===== src/rtl/mem_stream_pkg.sv =====
// Shared encodings for the LBIST memory stream controller and the ORA compare block.
// Optional feature macro used by the controller: STREAM_LOOP_EN.
package mem_stream_pkg;

  typedef enum logic [2:0] {
    IDLE,
    WR,
    RD,
    DRAIN,
    DONE
  } state_t;

  localparam logic MODE_READ  = 1'b0;
  localparam logic MODE_WRITE = 1'b1;

endpackage


===== src/rtl/mem_stream_skid.sv =====
// Two-entry FIFO that absorbs registered read data from the word memory.
// Push and pop are ignored when full or empty respectively.
module mem_stream_skid #(
  parameter int W = 8
) (
  input  logic         clk,
  input  logic         rst_n,
  input  logic         push,
  input  logic         pop,
  input  logic [W-1:0] din,
  output logic [W-1:0] dout,
  output logic         full,
  output logic         empty,
  output logic [1:0]   count
);

  logic [W-1:0] r_mem [2];
  logic         r_wp;
  logic         r_rp;
  logic [1:0]   r_cnt;
  logic         w_push;
  logic         w_pop;

  assign full   = (r_cnt == 2'd2);
  assign empty  = (r_cnt == 2'd0);
  assign count  = r_cnt;
  assign dout   = r_mem[r_rp];
  assign w_push = push && !full;
  assign w_pop  = pop && !empty;

  always_ff @(posedge clk or negedge rst_n) begin
    if (!rst_n) begin
      r_mem[0] <= '0;
      r_mem[1] <= '0;
      r_wp     <= 1'b0;
      r_rp     <= 1'b0;
      r_cnt    <= 2'd0;
    end else begin
      if (w_push) begin
        r_mem[r_wp] <= din;
        r_wp        <= ~r_wp;
      end
      if (w_pop)
        r_rp <= ~r_rp;
      r_cnt <= r_cnt + {1'b0, w_push} - {1'b0, w_pop};
    end
  end

endmodule


===== src/rtl/mem_stream_ctrl.sv =====
// LBIST word-memory initiator: load words in, stream stored words out.
// STREAM_LOOP_EN adds a stop input and cyclic re-reading of the region.
module mem_stream_ctrl
  import mem_stream_pkg::*;
#(
  parameter int WORD_SIZE    = 8,
  parameter int ADDRESS_BITS = 8
) (
  input  logic                    clk,
  input  logic                    rst_n,
`ifdef STREAM_LOOP_EN
  input  logic                    stop,
`endif
  input  logic                    cmd_start,
  input  logic                    cmd_write,
  input  logic [ADDRESS_BITS-1:0] cmd_base,
  input  logic [ADDRESS_BITS:0]   cmd_len,
  output logic                    busy,
  output logic                    done,
  input  logic                    wr_valid,
  output logic                    wr_ready,
  input  logic [WORD_SIZE-1:0]    wr_data,
  output logic                    out_valid,
  input  logic                    out_ready,
  output logic [WORD_SIZE-1:0]    out_data,
  output logic                    mem_enable,
  output logic                    mem_rw,
  output logic [ADDRESS_BITS-1:0] mem_add,
  output logic [WORD_SIZE-1:0]    mem_data_w,
  input  logic [WORD_SIZE-1:0]    mem_data_r
);

  localparam int A = ADDRESS_BITS;
  localparam int W = WORD_SIZE;

  state_t       r_state;
  logic [A-1:0] r_addr;
  logic [A:0]   r_rem;
  logic         r_pend;
`ifdef STREAM_LOOP_EN
  logic [A-1:0] r_base;
  logic [A:0]   r_len;
`endif

  logic         w_stop;
  logic         w_wr_fire;
  logic         w_rd_issue;
  logic         w_pop;
  logic         w_full;
  logic         w_empty;
  logic [1:0]   w_cnt;
  logic [2:0]   w_occ;
  logic [W-1:0] w_head;
  logic         w_last;

`ifdef STREAM_LOOP_EN
  assign w_stop = stop;
`else
  assign w_stop = 1'b0;
`endif

  // Occupancy counts the in-flight read and discounts this cycle's pop,
  // which keeps a full-rate stream when the sink is always ready.
  assign w_pop      = !w_empty && out_ready;
  assign w_occ      = {2'b0, r_pend} + {1'b0, w_cnt} - {2'b0, w_pop};
  assign w_wr_fire  = (r_state == WR) && wr_valid;
  assign w_rd_issue = (r_state == RD) && !w_stop && !w_full
                      && (w_occ < 3'd2);
  assign w_last     = (r_rem == (A+1)'(1));

  assign busy       = (r_state != IDLE);
  assign done       = (r_state == DONE);
  assign wr_ready   = (r_state == WR);
  assign mem_enable = w_wr_fire || w_rd_issue;
  assign mem_rw     = w_wr_fire;
  assign mem_add    = mem_enable ? r_addr : '0;
  assign mem_data_w = w_wr_fire ? wr_data : '0;
  assign out_valid  = !w_empty;
  assign out_data   = w_empty ? '0 : w_head;

  mem_stream_skid #(.W(W)) u_skid (
    .clk   (clk),
    .rst_n (rst_n),
    .push  (r_pend),
    .pop   (w_pop),
    .din   (mem_data_r),
    .dout  (w_head),
    .full  (w_full),
    .empty (w_empty),
    .count (w_cnt)
  );

  always_ff @(posedge clk or negedge rst_n) begin
    if (!rst_n) begin
      r_state <= IDLE;
      r_addr  <= '0;
      r_rem   <= '0;
      r_pend  <= 1'b0;
`ifdef STREAM_LOOP_EN
      r_base  <= '0;
      r_len   <= '0;
`endif
    end else begin
      r_pend <= w_rd_issue;
      unique case (r_state)
        IDLE: if (cmd_start) begin
          r_addr <= cmd_base;
          r_rem  <= cmd_len;
`ifdef STREAM_LOOP_EN
          r_base <= cmd_base;
          r_len  <= cmd_len;
`endif
          if (cmd_len == '0)
            r_state <= DONE;
          else if (cmd_write == MODE_WRITE)
            r_state <= WR;
          else
            r_state <= RD;
        end
        WR: if (w_wr_fire) begin
          r_addr <= r_addr + 1'b1;
          r_rem  <= r_rem - 1'b1;
          if (w_last)
            r_state <= DONE;
        end
        RD: begin
          if (w_rd_issue) begin
            r_addr <= r_addr + 1'b1;
            r_rem  <= r_rem - 1'b1;
          end
          if (w_stop)
            r_state <= DRAIN;
          else if (w_rd_issue && w_last) begin
`ifdef STREAM_LOOP_EN
            r_addr <= r_base;
            r_rem  <= r_len;
`else
            r_state <= DRAIN;
`endif
          end
        end
        DRAIN: if (!r_pend && w_empty)
          r_state <= DONE;
        DONE: r_state <= IDLE;
        default: r_state <= IDLE;
      endcase
    end
  end

endmodule

===== config.mk =====
export PLATFORM = ihp-sg13g2
export DESIGN_NAME = mem_stream_ctrl
export DESIGN_NICKNAME = d
export VERILOG_FILES = /design/src/rtl/mem_stream_pkg.sv /design/src/rtl/mem_stream_skid.sv /design/src/rtl/mem_stream_ctrl.sv
export SDC_FILE = /design/constraint.sdc
export NUM_CORES = 1
export LEC_CHECK = 0
export BUFFER_PORTS_ARGS = -buffer_cell sg13g2_buf_2
export CAP_MARGIN = 20
export CELL_PAD_IN_SITES_DETAIL_PLACEMENT = 1
export CELL_PAD_IN_SITES_GLOBAL_PLACEMENT = 2
export CORE_MARGIN = 24
export CORE_UTILIZATION = 31
export DETAILED_ROUTE_END_ITERATION = 6
export PLACE_DENSITY = 0.87
export SLEW_MARGIN = 20
export SYNTH_ARGS = -nofsm -noshare
export SYNTH_HDL_FRONTEND = slang
export SYNTH_HIERARCHICAL = 1
export SYNTH_SLANG_ARGS = --single-unit

===== constraint.sdc =====
create_clock -name clk -period 1.2 [get_ports clk]
set_input_delay 0.06 -clock clk [delete_from_list [all_inputs] [get_ports clk]]
set_output_delay 0.06 -clock clk [all_outputs]
set_load 0.005 [all_outputs]

Word-level counts from Yosys, hierarchy flattened:

Cells that the tools add are included.
Widths: inputs -> output; s select.

* bits in registers: 41
* bits of input ports: 39
* output and inout port bits: 30

* $add $sub $neg: 6
* magnitude comparators: 4
* eq/ne operators: 12
* muxes and demuxes: 25
* bitwise logic cells: 4
* reductions and logical operators: 20

Operators with widths (count)
* $mux 8: 10
* $mux 9: 3
* $pmux 9 s3: 1
* $pmux 8 s3: 1
* $mux 3: 6
* $bwmux 16: 1
* $pmux 3 s4: 1
* $eq 9x1->1 const B: 1
* $logic_and 1x1->1: 9
* $logic_not 9->1: 1
* $sub 9x1->9 const B: 1
* $add 8x1->8 const B: 1
* $demux 8 s1: 1
* $eq 3x2->1 const B: 2
* $ne 2x1->1 const B: 3
* $ne 2x2->1 const B: 3
* $reduce_bool 3->1: 2
* $reduce_and 5->1: 1
* $ge 2x2->1 const B: 2
* $not 1->2: 2
* $reduce_and 4->1: 1
* $add 1x2->3: 1
* $eq 3x1->1 const B: 1
* $eq 3x3->1 const B: 1
* other kinds (12): 15

Depth between registers and ports, before layout:

Gate-level depths: netlist of run 1.

* depth after elaboration: 9
* mapped depth: 9
* depth with buffers taken out: 7

By module:

The synthesis of run 1 kept the hierarchy.

By module, submodules not included
* mem_stream_ctrl: times used 1, cells an instance 218, area each 2875.2 µm², seq. area each 1028.8 µm²
* mem_stream_skid: times used 1, cells an instance 67, area each 1645.7 µm², seq. area each 979.8 µm²

Worst setup path after synthesis of run 1:

Ideal clock, no wire load.

* kind: flip-flop to flip-flop
* from: register u_skid.r_cnt[1] (netlist: u_skid/count[1])
* to: register r_addr[0]
* arrival time: 1174 ps
* data required time: 1083 ps
* path slack: -91 ps
* stages on the path, launching flop included: 9
* path buffers: 2
* path through: dfrbpq_1 > nor2_1 > buf_8 > nand2b_1 > a221oi_1 > nand3_1 > buf_4 > a221oi_1 > a21o_1

* cells in the longest elaborated chain, start to end: 8
* elaborated cells between the ends (all ways): 12
* those cells by class: 2 x add/sub; 1 x order compare; 2 x eq/ne; 7 x reduce/logical

RTL lines
* start: declaration: RTL line mem_stream_skid.sv:20 `logic [1:0] r_cnt;`
* start signal: assignment: RTL line mem_stream_skid.sv:45 `r_cnt <= r_cnt + {1'b0, w_push} - {1'b0, w_pop};`
* $logic_not 2->1: RTL line mem_stream_skid.sv:25 `assign empty = (r_cnt == 2'd0);`
* net w_empty: RTL line mem_stream_ctrl.sv:50 `logic w_empty;`
* $logic_not 1->1: RTL line mem_stream_ctrl.sv:64 `assign w_pop = !w_empty && out_ready;`
* $logic_and 1x1->1: RTL line mem_stream_ctrl.sv:64
* $sub 3x1->3: RTL line mem_stream_ctrl.sv:65 `assign w_occ = {2'b0, r_pend} + {1'b0, w_cnt} - {2'b0, w_pop};`
* $lt 3x2->1: RTL line mem_stream_ctrl.sv:68 `&& (w_occ < 3'd2);`
* $logic_and 1x1->1: RTL line mem_stream_ctrl.sv:68
* $ne 2x2->1 (no source line)
* $reduce_and 4->1 (no source line)
* end signal: assignment: RTL line mem_stream_ctrl.sv:107 `r_addr <= cmd_base;`
* end signal: assignment: RTL line mem_stream_ctrl.sv:121 `r_addr <= r_addr + 1'b1;`
* end signal: assignment: RTL line mem_stream_ctrl.sv:128 `r_addr <= r_addr + 1'b1;`
* end: declaration: RTL line mem_stream_ctrl.sv:37 `logic [A-1:0] r_addr;`

The timed path passes the listed nets, and every way through them passes these cells.
A chain may end at the register's enable or synchronous reset.

Worst setup path after layout of run 1:

* from: register u_skid.r_cnt[0] (netlist: u_skid/count[0])
* to: register r_rem[7]

* cells in the longest elaborated chain, start to end: 8
* elaborated cells between the ends (all ways): 12
* those cells by class: 2 x add/sub; 1 x order compare; 2 x eq/ne; 7 x reduce/logical

RTL lines
* $logic_not 2->1: RTL line mem_stream_skid.sv:25
* net w_empty: RTL line mem_stream_ctrl.sv:50
* $logic_not 1->1: RTL line mem_stream_ctrl.sv:64
* $logic_and 1x1->1: RTL line mem_stream_ctrl.sv:64
* $sub 3x1->3: RTL line mem_stream_ctrl.sv:65
* $lt 3x2->1: RTL line mem_stream_ctrl.sv:68
* $logic_and 1x1->1: RTL line mem_stream_ctrl.sv:68
* $ne 2x2->1 (no source line)
* $reduce_and 4->1 (no source line)
* end signal: assignment: RTL line mem_stream_ctrl.sv:108 `r_rem <= cmd_len;`
* end signal: assignment: RTL line mem_stream_ctrl.sv:122 `r_rem <= r_rem - 1'b1;`
* end signal: assignment: RTL line mem_stream_ctrl.sv:129 `r_rem <= r_rem - 1'b1;`
* end: declaration: RTL line mem_stream_ctrl.sv:38 `logic [A:0] r_rem;`

The timed path passes the listed nets, and every way through them passes these cells.

==> impl_results.md, run 1 <==
* Run status: finished with violations
* Failing checks: setup timing
* CP Launch Type: register
* Starting Density at 32.0%
* Post-synthesis instance area at 4520 um^2
* Critical path's top delay family: buffers and inverters
* CTS tree: done
* Starting DRT DRC Count at 94
* Tmin final at between 1 and 1.5 ns
* Total wire length at 11700 um
* Top_reg_cell synth: dfrbpq_1
* Ys Warns at 4
* Worst-Skew Late Latency at between 0.2 and 0.25 ns
* RSZ-0062 raised after global routing: true
* Slew headroom at 88.9%
* GPL Wtd Cong at around 0.52
* Routed wl Metal3 at 4730 um
* CTS Buffer Depth at 2
* Max-fanout violation count at 0
* Max Slew Vio Count at 0
* Setup CP Type: register to register
* Share of cells above drive strength 1 at a little over a quarter
* Crit-path cells: nor2_2, nand2b_1, buf_2, or3_1, nand3_1, buf_1, buf_8, inv_4, buf_2, o21ai_1, a21o_1
* Critical Path End Type: register
* Most common cell type on the critical path: buf_2
* VDD IR max at between 15 and 20 mV
* Synth Instances at between 200 and 300
* CP max stage delay at about 0.21 ns
* Placed cell count at 384
* Crit path max fanout at 5
* Worst EP required at 1.32 ns
* Total leakage power at 515 nW
* GR Util All Layers at 5.65%
* Worst Path Buf+Inv at 5
* Vias per inst at around 5.8
* # DRC at 0
* Max Cap Viol at 0
* Total number of vias at between 2000 and 2500
* First-pass GRT wire length at roughly 18000 um
* Post-synth top area share at between 40% and 50%
* Synthesis-stage register bit count at 41
* Remaining Overflow, GRT at 0
* P per Cell Area at around 1300 nW/um^2
* Clk_skew at 0.00631 ns
* Seq/Total Area, Yosys at between 40% and 50%
* Sink Count at slightly above 40
* TNS Setup at -1.84 ns
* Overall Power at ~7.5 mW
* Fin cells at about 400
* Post-synthesis average cell area at approximately 16 um^2
* Fill cells at around 1000
* Pin count of the biggest net entering global routing at 9
* WL Metal2 at a little under 7000 um
* Site Rows at 31
* Wire length on Metal4 at ~97 um
* Slowest stage cell, crit path: dfrbpq_2
* Synth cell types at 34
* Area grow syn2layout at 27.9%
* Nets at between 400 and 500
* N_taps at 0
* Die area at between 20000 and 30000 um^2
* Area contributors post-synth: dfrbpq_1, mux2_1, o21ai_1, and2_1, a22oi_1
* Max frequency at 773 MHz
* Num CTS Buffers at 9
* Hold Path Class: input pin to register
* Syn Nets at 324
* Pre-CTS setup slack at -0.0589 ns
* H-Tree Depth at 3
* Drt pass-1 iters at 4
* Antenna violations before repair at 0
* CP arrival at between 1 and 1.5 ns
* Setup ws final at -0.0937 ns
* Core area at about 14000 um^2
* Hpwl dp at between 9000 and 10000 um
* Final setup fails at 25
* WL per Instance at between 20 and 30 um
* Root Buffer: buf_4
* Clk slew on worst S/H paths at roughly 0.04 ns
* DRT antenna net count at 0
* Vias in the first global route at roughly 2600
* Die Ht at 169 um
* Diode count at 0
* Yosys top cell by area: dfrbpq_1
* I/O pin cnt at between 60 and 70
* Die Wd at around 170 um
* Final Hold Viols at 0
* Slew @ Worst Pin at roughly 0.28 ns
* PortBufs at 68
* Final period util at 108%
final timing paths:
kind | startpoint | to | slack, ns | cells past startpoint
setup / recovery | u_skid/count[0]$_DFF_PN0_ | r_rem[7]$_DFFE_PN0P_ | -0.09 | 11
hold / removal | mem_data_r[2] | u_skid/r_mem[10]$_DFFE_PN0P_ | 0.03 | 2
setup reg to reg | u_skid/count[0]$_DFF_PN0_ | r_rem[7]$_DFFE_PN0P_ | -0.09 | 11
hold reg to reg | u_skid/r_wp$_DFFE_PN0P_ | u_skid/r_wp$_DFFE_PN0P_ | 0.31 | 1
max in group asynchronous | rst_n | r_addr[0]$_DFFE_PN0P_ | 0.83 | 2
min in group asynchronous | rst_n | r_addr[1]$_DFFE_PN0P_ | 0.21 | 2
stage by stage:
stage | area [um^2] | util (%) | hold WS [ns]
4_1_cts | 5690 | 40.3 | 0.0135
6_report | 5780 | 41.0 | 0.0319
3_5_place_dp | 5410 | 38.3 | 0.265
3_3_place_gp | 5410 | 38.3 | 0.263
2_1_floorplan | 4540 | - | 0.157
5_1_grt | 5780 | 41.0 | 0.00910
what timing repair did:
item | 4_1_cts | 5_1_grt
hold buffers | 0 | 3
resized for setup | 9 | 12
setup buffers | 6 | 3
setup endpoints to repair | 32 | 35
hold endpoints to repair | 0 | 4
pin swaps | 9 | 6
where the power goes:
part,switching [mW],internal (mW),total (mW)
logic,1.77,2.04,3.81
registers,0.303,2.78,3.09
clock network,0.342,0.293,0.636
total,2.41,5.11,7.53
sequential cells by signal (all words and copies together), names as in the netlist:
register	cells
u_skid/r_mem	16
r_rem	9
r_addr	8
r_state	3
u_skid/count	2
r_pend	1
u_skid/r_rp	1
u_skid/r_wp	1
synth_stat cells (2+ instances only):
cell,n
and2_1,26
buf_4,2
nand2_1,18
nor2b_1,9
dfrbpq_1,41
nor3_1,5
nand4_1,2
nor4_1,4
nand3_1,8
inv_1,20
buf_1,5
nor2_1,10
and4_1,2
buf_2,6
a21oi_1,11
buf_8,2
nand2b_2,2
o21ai_1,32
xnor2_1,3
or2_1,4
a221oi_1,2
a21o_1,10
mux2_1,26
nand2b_1,9
and3_1,2
a22oi_1,16
cells in the final DEF (no fill, tap or decap), types with 8 or more instances in the layout:
master and n:
and2_1 26, nand2_1 18, buf_4 9, a21o_1 10
a21oi_1 11, nand2b_1 9, buf_1 36, buf_2 77
nor2b_1 9, mux2_1 26, o21ai_1 32, nor2_1 8
a22oi_1 16, nand3_1 8, inv_1 27, dfrbpq_1 37
cell families (layout without fill, tap and decap cells):
group	Yosys count	count (layout)	share of synthesized area, %
compound gates	71	71	15.9
xor+xnor	3	3	0.963
buf+inv	37	162	6.50
flops	41	41	44.4
mux	26	26	10.4
simple gates	107	107	21.8
per-layer routing:
| metal | part of all wire (%) | GRT usage, % |
|---|---|---|
| Metal2 | 59 | 14.9 |
| Metal3 | 40 | 8.42 |
| Metal4 | 0.83 | 0 |
| Metal5 | 0 | 0 |
area by class of cell:
type                       instances  area, um^2  area share, %
multi-input combinational        207        2250           38.9
timing repair buffer             124        1220           21.1
clock inverter                     7        38.1          0.659
sequential                        41        2020           34.8
inverter                          22         131           2.26
clock buffer                       9         131           2.26
worst reg2reg max path, stage by stage (launching register included):
cell and delay, ns:
dfrbpq_2 0.21, nor2_2 0.04, nand2b_1 0.09, buf_2 0.09, or3_1 0.15, nand3_1 0.07
buf_1 0.10, buf_8 0.08, inv_4 0.04, buf_2 0.08, o21ai_1 0.10, a21o_1 0.12
Note: power is estimated with default switching activity, not from simulation.
==> run 2, diff against run 1 <==
==> constraint.sdc (replaced) <==
create_clock -name clk -period 1.2 [get_ports clk]
set_input_delay 0.06 -clock clk [delete_from_list [all_inputs] [get_ports clk]]
set_output_delay 0.06 -clock clk [all_outputs]
set_load 0.1 [all_outputs]
==> run 2 against run 1 <==
The run still ends with setup timing unresolved. Utilization increased by 5.6 points. Final cell count increased by 3.4%. Count of clock-buffer cells in the layout unchanged. Combinational power increased by 63%. Register-to-register slack got worse by 0.04 ns. Global-route usage about the same. Fmax decreased by 6.1%. Sequential share of layout area decreased by 4.1 points. Clock skew about the same. Routed wire length increased by 3.6%.
==> impl_results.md, run 2 (synthesis results as in run 1) <==
* FF-to-FF setup slack at -0.13 ns
* Pre-CTS setup slack at -0.0336 ns
* TNS Setup at -2.92 ns
* First-pass GRT wire length at 18200 um
* Max-fanout violation count at 0
* Total wire length at approximately 12000 um
* Hold_sp: mem_data_r[3]
* Vias per inst at around 5.8
* Commonest non-fill, non-tap cells in the layout: buf_1, buf_2, dfrbpq_1
* Hold path depth at 2
* Clk slew on worst S/H paths at about 0.04 ns
* Routed wl Metal3 at around 5000 um
* Vias in the first global route at approximately 2600
* Starting DRT DRC Count at 76
* Launching point of the worst reg2reg path: u_skid/count[0]$_DFF_PN0_
* H-Tree Depth at 3
* Run status: finished with violations
* CP Launch Type: register
* RSZ-0062 raised after global routing: true
* Max Cap Viol at 0
* Area grow syn2layout at 45.5%
* CP arrival at between 1 and 1.5 ns
* Slew headroom at approximately 90%
* Wire length on Metal4 at around 80 um
* WL per Instance at 28.6 um
* Slew @ Worst Pin at between 0.2 and 0.3 ns
* Max frequency at between 700 and 800 MHz
* Hpwl dp at between 9000 and 10000 um
* Diode count at 0
* Core area at 14100 um^2
* Final Hold Viols at 0
* N_taps at 0
* Largest Register: u_skid/r_mem
* Worst Hold Endpoint: u_skid/r_mem[3]$_DFFE_PN0P_
* CTS tree: done
* Setup ws final at -0.178 ns
* Sink Count at 41
* VDD IR max at 19.8 mV
* Num CTS Buffers at 9
* Setup CP Type: register to primary output
* Sequential power share at 31.1%
* Largest regs: u_skid/r_mem x16, r_rem x9, r_addr x8
* Total number of vias at around 2500
* Share of cells above drive strength 1 at 30.2%
* Drt pass-1 iters at 4
* Worst-Skew Late Latency at between 0.2 and 0.25 ns
* Nets at between 400 and 500
* PortBufs at between 60 and 70
* WL Metal2 at just over 7000 um
* Most common cell after layout, fill and taps aside: buf_1
* Tmin final at about 1.4 ns
* Root Buffer: buf_4
* Hold Path Class: input pin to register
* Pint at 5.90 mW
* Highest metal used: Metal4
* Total leakage power at roughly 490 nW
* CTS Buffer Depth at 2
* P per Cell Area at between 1500 and 2000 nW/um^2
* Die Wd at 169 um
* Antenna violations before repair at 0
* Remaining Overflow, GRT at 0
* Critical Path End Type: primary output
* Reg-to-Reg End: r_rem[2]$_DFFE_PN0P_
* Gate power share at between 60% and 70%
* Clk_skew at ~0.0063 ns
* GR Util All Layers at 5.68%
* Clock share of power at between 6 and 7%
* Max Slew Vio Count at 0
* DRT antenna net count at 0
* Site Rows at 31
* GPL Wtd Cong at 0.518
* Crit path max fanout at 6
* Final setup fails at 29
* Worst EP required at about 1.1 ns
* Die area at roughly 28000 um^2
* Final period util at 115%
* I/O pin cnt at between 60 and 70
* Sw Share at about two fifths
* Switch Pwr at a little over 4 mW
* Depth of the worst register-to-register path at 11
* Pin count of the biggest net entering global routing at 9
* Failing checks: setup timing
* # DRC at 0
* Die Ht at 169 um
* Layout Utilization at between 40% and 50%
* Max reg flops at 16
* Starting Density at approximately a third
run 2: cell count changes in the layout (fill, tap and decap cells not counted), moves of 2 or more:
| cell | previous run | this run |
|---|---|---|
| dlygate4sd3_1 | 3 | 0 |
| buf_1 | 36 | 53 |
| dfrbpq_2 | 4 | 6 |
| nor4_2 | 2 | 0 |
| buf_8 | 7 | 11 |
| and2_1 | 26 | 10 |
| and2_2 | 0 | 16 |
| buf_4 | 9 | 13 |
| nor4_1 | 2 | 4 |
| dfrbpq_1 | 37 | 35 |
| buf_2 | 77 | 52 |
| buf_16 | 1 | 18 |
run 2: power groups by stage:
stage	clock network [mW]	registers, mW	logic, mW
after floorplan	0	3.02	3.78
after global placement	0	3.10	5.90
after detailed placement	0	3.13	6.00
after CTS	0.654	3.10	6.13
after global routing	0.705	3.15	6.65
final	0.631	3.09	6.22
run 2: critical path, stage by stage, from the launching register on:
cell,delay [ns]
dfrbpq_2,0.21
nor2_2,0.06
nand2b_2,0.10
buf_1,0.08
or3_1,0.10
nand3_1,0.13
nand2b_2,0.09
buf_8,0.09
and2_2,0.12
buf_16,0.09
run 2: worst max-delay path by stage:
stage / start / end / cells after the start
finish: u_skid/count[0]$_DFF_PN0_ / mem_add[5] / 9
global route: u_skid/count[0]$_DFF_PN0_ / mem_add[4] / 9
CTS: u_skid/count[0]$_DFF_PN0_ / mem_add[5] / 9
detailed placement: u_skid/count[1]$_DFF_PN0_ / r_rem[7]$_DFFE_PN0P_ / 9
global placement: u_skid/count[1]$_DFF_PN0_ / r_rem[6]$_DFFE_PN0P_ / 9
floorplan: u_skid/count[1]$_DFF_PN0_ / mem_add[0] / 8
run 2: layer usage:
layer   up-vias  GRT usage [%]
Metal5        -              0
Metal4        0              0
Metal3       16           8.57
Metal2     1159           14.9
Metal1     1294              -
run 2: layout make-up:
cell class                      count  area (um^2)
Clock buffer                        9          131
Clock inverter                      7         38.1
Fill cell                         996         7540
Inverter                           22          131
Multi-Input combinational cell    207         2270
Sequential cell                    41         2020
Timing Repair Buffer              138         1990
run 2: what timing repair did:
item | CTS | global route
pin swaps | 7 | 17
resized for setup | 6 | 18
endpoints found under the setup margin | 35 | 47
setup buffers | 12 | 13
hold buffers | 0 | 0
run 2: per-stage QoR:
| step | hold WS [ns] | total power, mW | cells | area, um^2 |
|---|---|---|---|---|
| after floorplan | 0.157 | 6.80 | 285 | 4570 |
| after global routing | 0.00482 | 10.5 | 424 | 6580 |
| final | 0.0328 | 9.94 | 424 | 6580 |
| after detailed placement | 0.261 | 9.12 | 388 | 6140 |
| after CTS | 0.0191 | 9.89 | 416 | 6400 |
| after global placement | 0.260 | 9.00 | 388 | 6140 |
==> run 3, diff against run 2 <==
SKIP_LAST_GASP = 1   (was unset)
==> run 3 against run 2 <==
The flow still finishes with violations (setup timing). Sequential share of layout area rose by 0.059 points. Largest cell class unchanged. Largest power group unchanged. Clock power about the same. Critical path depth increased by 1. Highest routed layer unchanged. Combinational power is 2% higher. Fmax fell by 4.9%. Flip-flop and latch count stayed put. Die area is the same. Clock skew rose by 0.00093 ns.
==> impl_results.md, run 3 (synthesis results as in run 1) <==
* Run status: finished with violations
* Failing checks: setup timing
* Starting DRT DRC Count at 82
* Diode count at 0
* Slew headroom at between 80% and 90%
* CP Launch Type: register
* Drt pass-1 iters at 4
* Max Cap Viol at 0
* I/O pin cnt at slightly below 70
* Max reg flops at 16
* Starting Density at around a third
* Hpwl dp at about 9600 um
* Clk slew on worst S/H paths at around 0.04 ns
* Total number of vias at around 2500
* P per Cell Area at roughly 1500 nW/um^2
* Worst EP required at around 1.1 ns
* Die Ht at roughly 170 um
* Crit path max fanout at 6
* Clock share of power at 6.3%
* H-Tree Depth at 3
* Root Buffer: buf_4
* Tmin final at roughly 1.4 ns
* RSZ-0062 raised after global routing: true
* Core area at about 14000 um^2
* Pint at 5.98 mW
* Overall Power at ~10 mW
* Multi-input logic area at 2270 um^2
* GPL Wtd Cong at slightly above 0.5
* Max-fanout violation count at 0
* Total wire length at roughly 12000 um
* Sw Share at around two fifths
* CTS tree: done
* Die area at 28500 um^2
* Share of cells above drive strength 1 at 30.5%
* Sequential Area at just over 2000 um^2
* Fill cells at around 1000
* Final setup fails at 35
* Antenna violations before repair at 0
* Nets at 460
* TNS Setup at -6.06 ns
* Final period util at 121%
* Final Hold Viols at 0
* Sequential power share at between 30% and 40%
* Largest Register: u_skid/r_mem
* First-pass GRT wire length at about 18000 um
* CP arrival at 1.39 ns
* Commonest non-fill, non-tap cells in the layout: buf_2, buf_1, dfrbpq_1
* VDD IR max at 20.3 mV
* Remaining Overflow, GRT at 0
* Critical Path End Type: primary output
* Setup CP Type: register to primary output
* GR Util All Layers at between 5 and 6%
* Sink Count at between 40 and 50
* Placed Area at 6140 um^2
* Max Slew Vio Count at 0
* Site Rows at 31
* Clk_skew at about 0.0072 ns
* Slew @ Worst Pin at about 0.26 ns
* Hold Path Class: input pin to register
* Vias in the first global route at 2635
* Hold path depth at 2
* Num CTS Buffers at 9
* DRT antenna net count at 0
* CTS Buffer Depth at 2
* # DRC at 0
* Area grow syn2layout at 45.2%
* Pin count of the biggest net entering global routing at 9
* Largest regs: u_skid/r_mem x16, r_rem x9, r_addr x8
* Depth of the worst register-to-register path at 13
* Gate power share at between 60% and 70%
* N_taps at 0
* WL per Instance at 28.3 um
* Post-CTS Hold Fix Bufs at 0
* Max frequency at around 700 MHz
* PortBufs at 68
* Switch Pwr at slightly above 4 mW
* Layout Utilization at a little under half
* Die Wd at roughly 170 um
* Vias per inst at ~5.9
* Most common cell after layout, fill and taps aside: buf_2
* Worst-Skew Late Latency at 0.23 ns
* Finished Cell Area at between 6000 and 7000 um^2
* Setup ws final at -0.250 ns
* Total leakage power at about 490 nW
==> run 3: layer usage <==
metal   part of all wire (%)  wire length [um]  track usage, %
Metal5                     0                 0               0
Metal2                    58              7000            14.9
Metal3                    41              4990            8.57
Metal4                  0.72                87               0
==> run 3: path summary, 6_finish.rpt <==
check                                          startpoint                      endpoint  slack (ns)
worst max-delay path            u_skid/count[0]$_DFF_PN0_                    mem_add[5]       -0.25
worst min-delay path                        mem_data_r[3]   u_skid/r_mem[3]$_DFFE_PN0P_        0.03
worst max register to register  u_skid/count[0]$_DFF_PN0_          r_rem[7]$_DFFE_PN0P_       -0.25
worst min register to register    u_skid/r_wp$_DFFE_PN0P_       u_skid/r_wp$_DFFE_PN0P_        0.31
max in group asynchronous                           rst_n  u_skid/r_mem[14]$_DFFE_PN0P_        0.74
min in group asynchronous                           rst_n          r_rem[6]$_DFFE_PN0P_        0.08
==> run 3: critical path: stages, from the launching register on <==
cell,delay (ns)
dfrbpq_2,0.21
nor2_2,0.04
nand2b_2,0.11
a221oi_1,0.16
buf_1,0.11
nand3_1,0.08
buf_4,0.10
nand2b_2,0.06
buf_8,0.09
and2_2,0.12
buf_16,0.09
==> run 3: layout make-up <==
| class | instances | area share [%] |
|---|---|---|
| clock buffers | 9 | 1.99 |
| clock inverters | 7 | 0.580 |
| inverters | 22 | 1.99 |
| multi-input cells | 207 | 34.5 |
| flip-flops and latches | 41 | 30.8 |
| repair buffers | 140 | 30.1 |
==> run 3: power groups by stage <==
stage	Clock, mW	Combinational, mW	Sequential, mW
2_1_floorplan	0	3.78	3.02
3_3_place_gp	0	5.90	3.10
3_5_place_dp	0	6.00	3.13
4_1_cts	0.654	6.13	3.10
5_1_grt	0.707	6.74	3.14
6_report	0.634	6.32	3.09
==> run 3: stage by stage <==
stage | instances | hold slack (ns) | setup slack (ns)
final | 426 | 0.0320 | -0.250
after global routing | 426 | 0.00482 | -0.383
after CTS | 416 | 0.0191 | -0.214
after detailed placement | 388 | 0.261 | -0.0336
after global placement | 388 | 0.260 | 0.0245
after floorplan | 285 | 0.157 | -0.249
==> run 3: what timing repair did <==
| action | 4_1_cts | 5_1_grt |
|---|---|---|
| endpoints found under the hold margin | 0 | 0 |
| resized for setup | 6 | 14 |
| setup buffers | 12 | 14 |
| cloned | 0 | 0 |
| setup endpoints to repair | 35 | 47 |
| pin swaps | 4 | 34 |
